### config.mk
export PLATFORM = asap7
export DESIGN_NAME = sync_fifo_param
export DESIGN_NICKNAME = d
export VERILOG_FILES = /design/src/rtl/fifo_pkg.sv /design/src/rtl/sync_fifo_ram.sv /design/src/rtl/sync_fifo_param.sv
export SDC_FILE = /design/constraint.sdc
export NUM_CORES = 1
export LEC_CHECK = 0
export BUFFER_PORTS_ARGS = -buffer_cell BUFx2_ASAP7_75t_R
export CAP_MARGIN = 20
export CORE_AREA = 1.2 1.2 9.8 18.5
export CORNER = WC
export DETAILED_ROUTE_END_ITERATION = 16
export DIE_AREA = 0 0 11 19.7
export PLACE_DENSITY = 0.61
export SLEW_MARGIN = 20
export SYNTH_ARGS = -nofsm -noshare
export SYNTH_HDL_FRONTEND = slang
export SYNTH_SLANG_ARGS = --single-unit
export TNS_END_PERCENT = 50
### constraint.sdc
# times in ps, capacitances in fF
create_clock -name clk -period 1110 [get_ports clk]
set_input_delay 166.5 -clock clk [delete_from_list [all_inputs] [get_ports clk]]
set_output_delay 166.5 -clock clk [all_outputs]
set_load 2 [all_outputs]
### src/rtl/fifo_pkg.sv
// Shared constants and elaboration-time helpers for the parametrised synchronous FIFO.
package fifo_pkg;

    localparam int DEF_DATA_WIDTH = 8;
    localparam int DEF_ADDR_WIDTH = 3;

    function automatic int fifo_depth(input int addr_width);
        return 1 << addr_width;
    endfunction

    // Almost-full must be reachable and non-trivial; almost-empty must be below full.
    function automatic bit thresholds_legal(input int addr_width, input int afull_th,
                                            input int aempty_th);
        return (afull_th >= 1) && (afull_th <= fifo_depth(addr_width)) &&
               (aempty_th >= 0) && (aempty_th <= fifo_depth(addr_width) - 1);
    endfunction

endpackage

### src/rtl/sync_fifo_ram.sv
// Simple dual-port storage array: synchronous write, registered read with enable.
module sync_fifo_ram
    import fifo_pkg::*;
#(
    parameter int DATA_WIDTH = DEF_DATA_WIDTH,
    parameter int ADDR_WIDTH = DEF_ADDR_WIDTH
) (
    input  logic                  clk,
    input  logic                  rst,
    input  logic                  i_we,
    input  logic [ADDR_WIDTH-1:0] i_waddr,
    input  logic [DATA_WIDTH-1:0] i_wdata,
    input  logic                  i_re,
    input  logic [ADDR_WIDTH-1:0] i_raddr,
    output logic [DATA_WIDTH-1:0] o_rdata
);

    localparam int DEPTH = fifo_depth(ADDR_WIDTH);

    logic [DATA_WIDTH-1:0] mem_q [DEPTH];
    logic [DATA_WIDTH-1:0] rdata_q;
    logic [DATA_WIDTH-1:0] rdata_d;

    // Storage is deliberately left unreset so it can map onto block RAM.
    always_ff @(posedge clk) begin
        if (i_we) begin
            mem_q[i_waddr] <= i_wdata;
        end
    end

    always_comb begin
        rdata_d = rdata_q;
        if (i_re) begin
            rdata_d = mem_q[i_raddr];
        end
    end

    always_ff @(posedge clk or posedge rst) begin
        if (rst) begin
            rdata_q <= '0;
        end else begin
            rdata_q <= rdata_d;
        end
    end

    assign o_rdata = rdata_q;

endmodule

### src/rtl/sync_fifo_param.sv
// Single-clock FIFO with fill level, programmable almost-full/empty thresholds,
// registered read port with valid strobe and sticky overflow/underflow flags.
module sync_fifo_param
    import fifo_pkg::*;
#(
    parameter int DATA_WIDTH = DEF_DATA_WIDTH,
    parameter int ADDR_WIDTH = DEF_ADDR_WIDTH,
    parameter int AFULL_TH   = 6,
    parameter int AEMPTY_TH  = 1
) (
    input  logic                  clk,
    input  logic                  rst,
    input  logic                  i_w_inc,
    input  logic [DATA_WIDTH-1:0] i_w_data,
    input  logic                  i_r_inc,
    input  logic                  i_clr_err,
    output logic [DATA_WIDTH-1:0] o_r_data,
    output logic                  o_r_valid,
    output logic                  o_full,
    output logic                  o_empty,
    output logic                  o_almost_full,
    output logic                  o_almost_empty,
    output logic [ADDR_WIDTH:0]   o_level,
    output logic                  o_overflow,
    output logic                  o_underflow
);

    localparam int               DEPTH     = fifo_depth(ADDR_WIDTH);
    localparam logic [ADDR_WIDTH:0] DEPTH_LV  = DEPTH[ADDR_WIDTH:0];
    localparam logic [ADDR_WIDTH:0] AFULL_LV  = AFULL_TH[ADDR_WIDTH:0];
    localparam logic [ADDR_WIDTH:0] AEMPTY_LV = AEMPTY_TH[ADDR_WIDTH:0];
    localparam logic [ADDR_WIDTH:0] ONE       = (ADDR_WIDTH + 1)'(1);

    generate
        if (!thresholds_legal(ADDR_WIDTH, AFULL_TH, AEMPTY_TH)) begin : g_bad_threshold
            $error("sync_fifo_param: AFULL_TH/AEMPTY_TH out of range for ADDR_WIDTH");
        end
    endgenerate

    logic [ADDR_WIDTH:0] wptr_q, wptr_d;
    logic [ADDR_WIDTH:0] rptr_q, rptr_d;
    logic [ADDR_WIDTH:0] level_q, level_d;
    logic                r_valid_q, r_valid_d;
    logic                overflow_q, overflow_d;
    logic                underflow_q, underflow_d;
    logic                full, empty, wr_ok, rd_ok;

    assign full  = (level_q == DEPTH_LV);
    assign empty = (level_q == '0);

    // A full FIFO still takes a write when a read frees a slot on the same edge;
    // an empty FIFO never forwards the incoming word to the read port.
    assign wr_ok = i_w_inc && (!full || (i_r_inc && !empty));
    assign rd_ok = i_r_inc && !empty;

    always_comb begin
        wptr_d      = wptr_q;
        rptr_d      = rptr_q;
        level_d     = level_q;
        r_valid_d   = rd_ok;
        overflow_d  = (overflow_q && !i_clr_err) || (i_w_inc && !wr_ok);
        underflow_d = (underflow_q && !i_clr_err) || (i_r_inc && !rd_ok);
        if (wr_ok) begin
            wptr_d = wptr_q + ONE;
        end
        if (rd_ok) begin
            rptr_d = rptr_q + ONE;
        end
        unique case ({wr_ok, rd_ok})
            2'b10:   level_d = level_q + ONE;
            2'b01:   level_d = level_q - ONE;
            default: level_d = level_q;
        endcase
    end

    always_ff @(posedge clk or posedge rst) begin
        if (rst) begin
            wptr_q      <= '0;
            rptr_q      <= '0;
            level_q     <= '0;
            r_valid_q   <= 1'b0;
            overflow_q  <= 1'b0;
            underflow_q <= 1'b0;
        end else begin
            wptr_q      <= wptr_d;
            rptr_q      <= rptr_d;
            level_q     <= level_d;
            r_valid_q   <= r_valid_d;
            overflow_q  <= overflow_d;
            underflow_q <= underflow_d;
        end
    end

    sync_fifo_ram #(
        .DATA_WIDTH (DATA_WIDTH),
        .ADDR_WIDTH (ADDR_WIDTH)
    ) u_ram (
        .clk     (clk),
        .rst     (rst),
        .i_we    (wr_ok),
        .i_waddr (wptr_q[ADDR_WIDTH-1:0]),
        .i_wdata (i_w_data),
        .i_re    (rd_ok),
        .i_raddr (rptr_q[ADDR_WIDTH-1:0]),
        .o_rdata (o_r_data)
    );

    // The level counter must always agree with the wrapped pointer distance.
    level_matches_ptrs: assert property (@(posedge clk) disable iff (rst)
        level_q == (wptr_q - rptr_q));

    assign o_r_valid      = r_valid_q;
    assign o_full         = full;
    assign o_empty        = empty;
    assign o_almost_full  = (level_q >= AFULL_LV);
    assign o_almost_empty = (level_q <= AEMPTY_LV);
    assign o_level        = level_q;
    assign o_overflow     = overflow_q;
    assign o_underflow    = underflow_q;

endmodule

[Word-level counts from Yosys, hierarchy flattened]
Memory sizes are Yosys's and may differ from the RTL's. A register that Yosys moved wholly into a read port is not among the register bits.
Cells that the tools add are included.
Word-level totals
  register bits: 15
  bits in latches: 0
  memory bits (writable): 64
  ROM bits: 0
  output and inout bits: 19
  word-level logic and storage cells: 35
  memories kept: 1
Memory list
  u_ram.mem_q: words 8, width 8, rd ports 1, clocked after memory_dff 1, write ports 1, RTL line sync_fifo_ram.sv:20  | logic [DATA_WIDTH-1:0] mem_q [DEPTH];
Cells by class
  add/subtract/negate cells: 4
  $mul: 0
  div/mod/pow operators: 0
  order comparisons: 2
  equal/unequal tests: 3
  shift operators: 0
  multiplexer cells: 3
  bitwise operators: 0
  reductions and logical operators: 16
Operators with widths (number)
  adder 4 x 1 -> 4 bit, second input constant: 3
  one-hot mux 4 bit (2 select lines): 1
  logical AND 1 bit: 6
  zero test 1 bit: 5
  equality test 4 bit, second input constant: 1
  >= comparator 4 x 3 -> 1 bit, second input constant: 1
  <= comparator 4 x 1 -> 1 bit, second input constant: 1
  zero test 4 bit: 1
  subtractor 4 x 1 -> 4 bit, second input constant: 1
  logical OR 1 bit: 3
  equality test 2 x 1 -> 1 bit, second input constant: 1
  equality test 2 bit, second input constant: 1
  two-way mux 1 bit: 2
  nonzero test 2 bit: 1

[Logic depth before layout (Yosys ltp)]
Gate-level depths: netlist of run 1.
  word-level depth: 8
  mapped depth: 8
  gate-level depth less buffers: 4

[Cells and area by module]
A second synthesis of run 1 with hierarchy kept.
Second synthesis, totals
  cell total of the unflattened synthesis: 425
  area, all modules: 60.492 sq um
Modules (own cells, without submodules)
  sync_fifo_ram: instances 1, cells an instance 349, area each 49.995 sq um
  sync_fifo_param: instances 1, cells an instance 76, area each 10.498 sq um

[Least setup slack after synthesis of run 1]
OpenSTA, ideal clock, no wires.
  path type: input -> register
  from: in i_w_inc
  to: mem u_ram.mem_q[6][0] (netlist name)
  setup time: 28.4 ps
  arrival time: 439.9 ps
  required time: 1081.6 ps
  setup slack: 641.7 ps
  stages on the path: 5
  buffers on the path: 3
  cells stage by stage: BUFx2 > BUFx2 > BUFx2 > AND4x1 > AO21x2
Between the ends
  word-level cells in the longest chain between the ends: 3
RTL lines
  start, declared: RTL line sync_fifo_param.sv:13  | input logic i_w_inc,
  logical AND 1 bit: RTL line sync_fifo_param.sv:53  | assign wr_ok = i_w_inc && (!full || (i_r_inc && !empty));
  two-way mux 1 bit: RTL line sync_fifo_ram.sv:26  | if (i_we) begin
  two-way mux 1 bit (not written as such): RTL line sync_fifo_ram.sv:27  | mem_q[i_waddr] <= i_wdata;
  end, declared: RTL line sync_fifo_ram.sv:20
Every way passes these cells.

[Final worst setup path of run 1]
  from: reg level_q[0] (netlist: o_level[0])
  to: mem u_ram.mem_q[3][7] (netlist name)
Between the ends
  word-level cells in the longest chain between the ends: 7
  elaborated cells between the ends (all ways): 9
  classes of those cells: 1 x eq/ne; 2 x mux; 6 x reduce/logical
RTL lines
  start, declared: RTL line sync_fifo_param.sv:42  | logic [ADDR_WIDTH:0] level_q, level_d;
  start signal, assigned: RTL line sync_fifo_param.sv:87  | level_q <= level_d;
  zero test 4 bit: RTL line sync_fifo_param.sv:49  | assign empty = (level_q == '0);
  zero test 1 bit: RTL line sync_fifo_param.sv:53
  logical AND 1 bit: RTL line sync_fifo_param.sv:53
  logical OR 1 bit *: RTL line sync_fifo_param.sv:53
  logical AND 1 bit *: RTL line sync_fifo_param.sv:53
  two-way mux 1 bit *: RTL line sync_fifo_ram.sv:26
  two-way mux 1 bit (not written as such) *: RTL line sync_fifo_ram.sv:27
Every way passes the cells marked *; elsewhere a longest branch is shown, timed or not.

==> impl_metrics.csv, run 1 <==
group,metric,value,unit
placement,gp_congestion,0.543,
cts,clkLatencyLatePin,95,ps
cts,cts_num_sinks,85,
floorplanning,fp-row-count,63,
drt,drc,0,
worst_setup_path,r2r_cells,5,
worst_setup_path,reg2reg_to,"u_ram.mem_q[3][7]",
cts,htree_levels,3,
floorplanning,die_w,11,µm
logic_synthesis,ys_types,32,
cts,cts.clk_slew.worst_paths,38,ps
pwr,pwr-share-comb,0.446,
final_layout,drive_above_1_share,0.283,
flow_run,cap_viol_max_count,0,
worst_setup_path,critPathCaptureType,"flip-flop",
sta,setup_viol,0,
worst_setup_path,start_kind,"flip-flop",
outcome,status,"finished clean",
final_layout,final_common_cell,"INVx1",
final_layout,fin_cells,660,
placement,post_dp_cell_area,68.6,µm²
logic_synthesis,synth_top_cell_by_area,"DFFHQNx1",
worst_setup_path,crit_end,"u_ram.mem_q[3][7]",
logic_synthesis,ys_seq_area_frac,0.413,
drt,wirelength,1.30,mm
worst_setup_path,cp.arrival,623,ps
global_route,grt_max_degree,76,
pwr,p_int,0.000231,W
worst_setup_path,r2r_start,"o_level[0]",
logic_synthesis,synth_ff_type,"DFFHQNx1",
drt,vias,4244,
drt,drt_pass1_iterations,3,
placement,dp_cells,644,
sta,drv_slew,0,
cts,clock_path_buffers,2,
cts,cts_tree,"done",
global_route,track_usage,0.0739,
pwr,seqPwrFrac,0.424,
cts,cts_hold_buffers,0,
cts,root_buffer,"BUFx4",
cts,cts_resized,0,
floorplanning,core-area,145,µm²
placement,io_buffers,31,
worst_setup_path,startpoint,"o_level[0]",
logic_synthesis,async_reset_ff_frac,0.247,
sta,fin_crit,550,ps
pwr,pwr-share-clk,0.130,
pwr,p_sw_frac,0.348,
cts,post-cts-setup-buffers,0,
sta,rsz0062_at_grt,"no",
logic_synthesis,synth_area_leaders,"DFFHQNx1 29%, DFFASRHQNx1 12%, AND4x1 11%",
sta,skew,6.99,ps
pwr,p_leak,717,nW
final_layout,area.growth.synth_to_final,9.15,%
floorplanning,die_h,19.7,µm
sta,relSlewSlack,0.356,
logic_synthesis,syn_area_per_cell,0.129,µm²
floorplanning,die-area,217,µm²
drt,wl_per_cell,1.97,µm
cts,cts_made_buffers,9,
sta,tns,0,ps
final_layout,fin_nets,542,
final_layout,mostFrequentLayoutCells,"85 x INVx1, 67 x AND4x1, 64 x DFFHQNx1, 51 x AO21x1, 48 x AO21x2",
worst_setup_path,rrSetupSlack,560,ps
worst_setup_path,critPathRequiredTime,1183,ps
global_route,grt_pass1_wl,2.02,mm
sta,finalCritPeriodShare,0.496,
pwr,ir_drop,2010,µV
final_layout,num_antenna_cells,0,
sta,tightest_slew,206,ps
drt,vias_per_cell,6.43,
drt,antenna_left,0,
worst_setup_path,setup.worst_path.class,"reg -> reg",
sta,fmax,1820,MHz
drt,drt-initial-drc-count,107,
hold_path,hold_path.class,"reg -> reg",
floorplanning,ios,32,
placement,place_hpwl,956,µm
logic_synthesis,yosys_register_bits,85,
logic_synthesis,synth_top_area_frac,0.289,
global_route,grt_pass1_vias,4004,
global_route,overflow,0,
worst_setup_path,critPathMaxFanout,75,
logic_synthesis,syn-instance-count,501,
floorplanning,start_util,0.444,
final_layout,stdcell_area,70.4,µm²
pwr,power.density,5050,nW/µm²
logic_synthesis,syn_area,64.5,µm²
sta,finalHoldViolations,0,
pwr,p_sw,0.000124,W
logic_synthesis,synth_warnings,1,
## kinds of logic after synthesis
| family | Yosys count | share of synthesized area |
|---|---|---|
| and+or+nand+nor | 150 | 0.241 |
| xor gates and xnor gates | 5 | 0.0124 |
| other | 1 | 0.000678 |
| DFF | 85 | 0.413 |
| buffers and inverters | 128 | 0.115 |
| AOI/OAI and AO/OA | 132 | 0.218 |
## sequential cells by signal (all words and copies together) (netlist names)
name,cells
o_overflow,1
o_level,4
u_ram.o_rdata,8
wptr_q,3
u_ram.mem_q,64
o_underflow,1
rptr_q,3
o_r_valid,1
## per-layer routing
| metal | routed length (µm) | vias up | GRT usage |
|---|---|---|---|
| M1 | - | 1736 | - |
| M2 | 452 | 2346 | 0.136 |
| M3 | 749 | 143 | 0.176 |
| M4 | 66 | 19 | 0.0206 |
| M5 | 33 | 0 | 0.0207 |
| M6 | 0 | 0 | 0 |
| M7 | 0 | - | 0 |
## cells in the mapped netlist, types with 4 or more instances
| cell type | instances |
|---|---|
| NOR2x1 | 19 |
| AO21x1 | 51 |
| BUFx3 | 6 |
| OA31x2 | 8 |
| BUFx2 | 28 |
| DFFASRHQNx1 | 21 |
| NAND3x2 | 6 |
| AND3x1 | 10 |
| NAND2x1 | 29 |
| XNOR2x2 | 4 |
| OA211x2 | 19 |
| AND4x1 | 67 |
| OR3x1 | 4 |
| AND2x2 | 7 |
| DFFHQNx1 | 64 |
| INVx1 | 85 |
| AO21x2 | 48 |
## power groups by stage
| stage | clock (W) | combinational, W | sequential [W] |
|---|---|---|---|
| 6_report | 0.0000463 | 0.000158 | 0.000151 |
| 3_3_place_gp | 0 | 0.000157 | 0.000154 |
| 4_1_cts | 0.0000469 | 0.000159 | 0.000151 |
| 5_1_grt | 0.0000488 | 0.000167 | 0.000153 |
| 3_5_place_dp | 0 | 0.000158 | 0.000154 |
| 2_1_floorplan | 0 | 0.000145 | 0.000148 |
## worst max-delay path, cell delays in order, from the launching register on
cell and delay [ps]:
DFFASRHQNx1 158, INVx2 44, OR5x1 71, BUFx5 94
NAND3x1 99, AO21x1 48
## how the worst min path moves through the flow
stage | slack, ps | cells past startpoint | from | to
4_1_cts | 98 | 2 | u_ram.mem_q[2][2] | u_ram.mem_q[2][2]
3_5_place_dp | 97 | 2 | u_ram.mem_q[2][2] | u_ram.mem_q[2][2]
2_1_floorplan | 95 | 2 | u_ram.mem_q[2][0] | u_ram.mem_q[2][0]
5_1_grt | 99 | 2 | u_ram.mem_q[2][7] | u_ram.mem_q[2][7]
6_report | 97 | 2 | u_ram.mem_q[2][0] | u_ram.mem_q[2][0]
3_3_place_gp | 97 | 2 | u_ram.mem_q[2][2] | u_ram.mem_q[2][2]
## area by class of cell
| type | count | area (µm²) |
|---|---|---|
| inverter | 88 | 3.91 |
| multi-input combinational | 287 | 30.4 |
| tie | 21 | 0.919 |
| clock buffer | 12 | 1.53 |
| timing repair buffer | 37 | 3.00 |
| sequential | 85 | 26.6 |
| clock inverter | 4 | 0.321 |
| fill | 769 | 74.7 |
| tap | 126 | 3.67 |
## per-stage QoR
stage | utilization | total power, W | hold slack (ps) | worst slack [ps]
6_report | 0.485 | 0.000356 | 96.9 | 560
5_1_grt | 0.485 | 0.000368 | 99.5 | 545
4_1_cts | 0.485 | 0.000357 | 97.5 | 568
3_3_place_gp | 0.470 | 0.000310 | 96.8 | 533
3_5_place_dp | 0.472 | 0.000312 | 97.2 | 560
2_1_floorplan | - | 0.000293 | 94.8 | 642
No activity file was read; power rests on OpenSTA's default activity.
==> run 2, diff against run 1 <==
--- a/config.mk
+++ b/config.mk
@@ -5,13 +5,14 @@
 export SDC_FILE = /design/constraint.sdc
 export NUM_CORES = 1
 export LEC_CHECK = 0
+export ABC_AREA = 1
 export BUFFER_PORTS_ARGS = -buffer_cell BUFx2_ASAP7_75t_R
 export CAP_MARGIN = 20
-export CORE_AREA = 1.2 1.2 9.8 18.5
+export CORE_AREA = 1.2 1.2 10.1 19
 export CORNER = WC
 export DETAILED_ROUTE_END_ITERATION = 16
-export DIE_AREA = 0 0 11 19.7
-export PLACE_DENSITY = 0.61
+export DIE_AREA = 0 0 11.3 20.2
+export PLACE_DENSITY = 0.63
 export SLEW_MARGIN = 20
 export SYNTH_ARGS = -nofsm -noshare
 export SYNTH_HDL_FRONTEND = slang
==> constraint.sdc (replaced) <==
# times in ps, capacitances in fF
create_clock -name clk -period 460 [get_ports clk]
set_input_delay 69 -clock clk [delete_from_list [all_inputs] [get_ports clk]]
set_output_delay 69 -clock clk [all_outputs]
set_load 2 [all_outputs]
==> impl_metrics.csv, run 2 <==
group,metric,value,unit
flow_run,cap_viol_max_count,0,
placement,io_buffers,31,
drt,antenna_left,0,
final_layout,fin_nets,584,
worst_setup_path,crit_top_cell,"NAND2x2",
placement,place_hpwl,1.13,mm
sta,fin_crit,441,ps
pwr,p_leak,734,nW
sta,skew,9.06,ps
final_layout,multi_input_area,36.5,µm²
cts,clock_path_buffers,2,
sta,fmax,2270,MHz
worst_setup_path,setup.worst_path.class,"reg -> reg",
worst_setup_path,critPathCaptureType,"flip-flop",
worst_setup_path,r2r_cells,8,
drt,vias_per_cell,6.52,
pwr,ir_drop,3140,µV
logic_synthesis,synth_area_leaders,"DFFHQNx1 27%, DFFASRHQNx1 12%, OR3x1 8.7%",
placement,dp_cells,688,
sta,finalHoldViolations,0,
cts,htree_levels,3,
worst_setup_path,critical-path-max-stage-delay,107,ps
final_layout,drive_above_1_share,0.281,
worst_setup_path,critPathMaxFanout,24,
pwr,power.density,14000,nW/µm²
final_layout,top_register,"u_ram.mem_q",
final_layout,largest_reg_flops,64,
floorplanning,die_h,20.2,µm
floorplanning,core-area,155,µm²
worst_setup_path,start_kind,"flip-flop",
final_layout,num_antenna_cells,0,
outcome,status,"finished clean",
global_route,track_usage,0.0827,
drt,wl_per_cell,2.13,µm
drt,drt-initial-drc-count,100,
cts,cts.clk_slew.worst_paths,43,ps
sta,tightest_slew,187,ps
placement,post_dp_cell_area,74.1,µm²
final_layout,stdcell_area,76.3,µm²
logic_synthesis,synth_top_area_frac,0.272,
final_layout,area.growth.synth_to_final,11.1,%
floorplanning,fp-row-count,65,
sta,setup_viol,0,
sta,finalCritPeriodShare,0.958,
logic_synthesis,synth_warnings,1,
final_layout,mostFrequentLayoutCells,"68 x OR3x1, 64 x DFFHQNx1, 59 x NAND2x1, 51 x BUFx2, 49 x AO21x1",
logic_synthesis,ys_types,29,
cts,clkLatencyLatePin,97,ps
logic_synthesis,async_reset_ff_frac,0.247,
sta,rsz0062_at_grt,"no",
final_layout,register_area,26.6,µm²
cts,cts_num_sinks,85,
global_route,grt_max_degree,50,
logic_synthesis,synth_top_cell_by_area,"DFFHQNx1",
floorplanning,die-area,228,µm²
drt,drc,0,
logic_synthesis,yosys-top-cells-count,"68 x OR3x1, 64 x DFFHQNx1, 59 x NAND2x1",
worst_setup_path,worstPathCellList,"BUFx3, INVx4, NAND2x2, NOR2x2, AOI21x1, BUFx2, AO21x2, NAND2x2",
cts,cts_made_buffers,9,
worst_setup_path,cp.arrival,515,ps
placement,gp_congestion,0.568,
final_layout,fillers,832,
hold_path,min_path_cells,3,
sta,fin_ws,19.1,ps
sta,drv_slew,0,
global_route,grt_pass1_vias,4327,
hold_path,hold_path.class,"in -> reg",
logic_synthesis,ys_seq_area_frac,0.388,
floorplanning,start_util,0.442,
global_route,grt_pass1_wl,2.31,mm
logic_synthesis,syn_area_per_cell,0.133,µm²
logic_synthesis,syn-instance-count,518,
logic_synthesis,syn_area,68.7,µm²
logic_synthesis,synth_ff_type,"DFFHQNx1",
placement,place_ws,29.8,ps
floorplanning,ios,32,
drt,vias,4604,
floorplanning,die_w,11.3,µm
cts,cts_tree,"done",
global_route,overflow,0,
sta,relSlewSlack,0.415,
logic_synthesis,yosys_register_bits,85,
worst_setup_path,critPathRequiredTime,534,ps
worst_setup_path,cp_slowest_cell,"DFFASRHQNx1",
final_layout,fin_cells,706,
logic_synthesis,yosysMostFrequentCell,"OR3x1",
final_layout,final_common_cell,"OR3x1",
drt,drt_pass1_iterations,3,
cts,cts_hold_buffers,0,
sta,tns,0,ps
drt,wirelength,1.50,mm
cts,root_buffer,"BUFx4",
-- run 2: changes by cell type after synthesis, moves of 8 or more --
cell / previous run / this run
OA211x2: 19 / 0
AOI21x1: 0 / 18
NAND2x2: 0 / 36
OR3x1: 4 / 68
INVx1: 85 / 44
OA21x2: 0 / 13
AO21x2: 48 / 30
NOR2x1: 19 / 6
AND4x1: 67 / 0
OAI21x1: 3 / 37
OA31x2: 8 / 0
NAND2x1: 29 / 59
-- run 2: timing repair --
item	4_1_cts	5_1_grt
resized for setup	1	0
setup buffers	1	0
setup endpoints to repair	2	1
-- run 2: worst paths after layout --
| path | start | endpoint | slack (ps) |
|---|---|---|---|
| min reg2reg | u_ram.mem_q[3][4] | u_ram.mem_q[3][4] | 94 |
| min in group asynchronous | rst | u_ram.o_rdata[5] | 12 |
| min | i_clr_err | o_overflow | 8 |
| max reg2reg | o_level[3] | u_ram.mem_q[2][3] | 19 |
| max | o_level[3] | u_ram.mem_q[2][3] | 19 |
| max in group asynchronous | rst | o_level[1] | 312 |
-- run 2: cell type report --
type,instances,area share
Multi-Input combinational cell,351,0.478
Timing Repair Buffer,56,0.0571
Tie cell,21,0.0120
Tap cell,130,0.0497
Clock inverter,2,0.00191
Sequential cell,85,0.349
Clock buffer,14,0.0239
Inverter,47,0.0281
-- run 2: through the flow --
| stage | hold slack (ps) | utilization | power, W |
|---|---|---|---|
| after floorplan | 91.2 | - | 0.000871 |
| after global placement | 94.1 | 0.477 | 0.000948 |
| after detailed placement | 94.9 | 0.477 | 0.000955 |
| after CTS | 5.28 | 0.490 | 0.00107 |
| after global routing | 1.62 | 0.491 | 0.00111 |
| final | 8.35 | 0.491 | 0.00107 |
-- run 2: per-layer routing --
layer	track usage	part of all wire	routed length (µm)	vias up
M1	-	-	-	1808
M2	0.153	0.33	490	2584
M3	0.200	0.60	902	192
M4	0.0181	0.055	83	20
M5	0.0208	0.018	27	0
M6	0	0	0	0
M7	0	0	0	-
-- run 2: kinds of logic (layout without fill, tap and decap cells) --
kind of cell | count (synthesis) | count (layout) | synth area share
AND/OR/NAND/NOR | 191 | 191 | 0.283
flip-flops | 85 | 85 | 0.388
other | 1 | 21 | 0.000637
buffers and inverters | 81 | 119 | 0.0801
XOR/XNOR | 7 | 7 | 0.0166
AO/OA/AOI/OAI | 153 | 153 | 0.232
-- run 2: report_power, final --
group | internal (W) | total [W] | switching [W]
clock | 0.0000595 | 0.000118 | 0.0000585
sequential | 0.000329 | 0.000387 | 0.0000578
combinational | 0.000255 | 0.000564 | 0.000308
total | 0.000643 | 0.00107 | 0.000425
-- run 2: critical path, delay by kind of cell, from the launching register on --
family / cells / cell delay [ps]
buffers and inverters: 3 / 153
DFF: 1 / 107
and+or+nand+nor: 3 / 56
AOI/OAI and AO/OA: 2 / 96
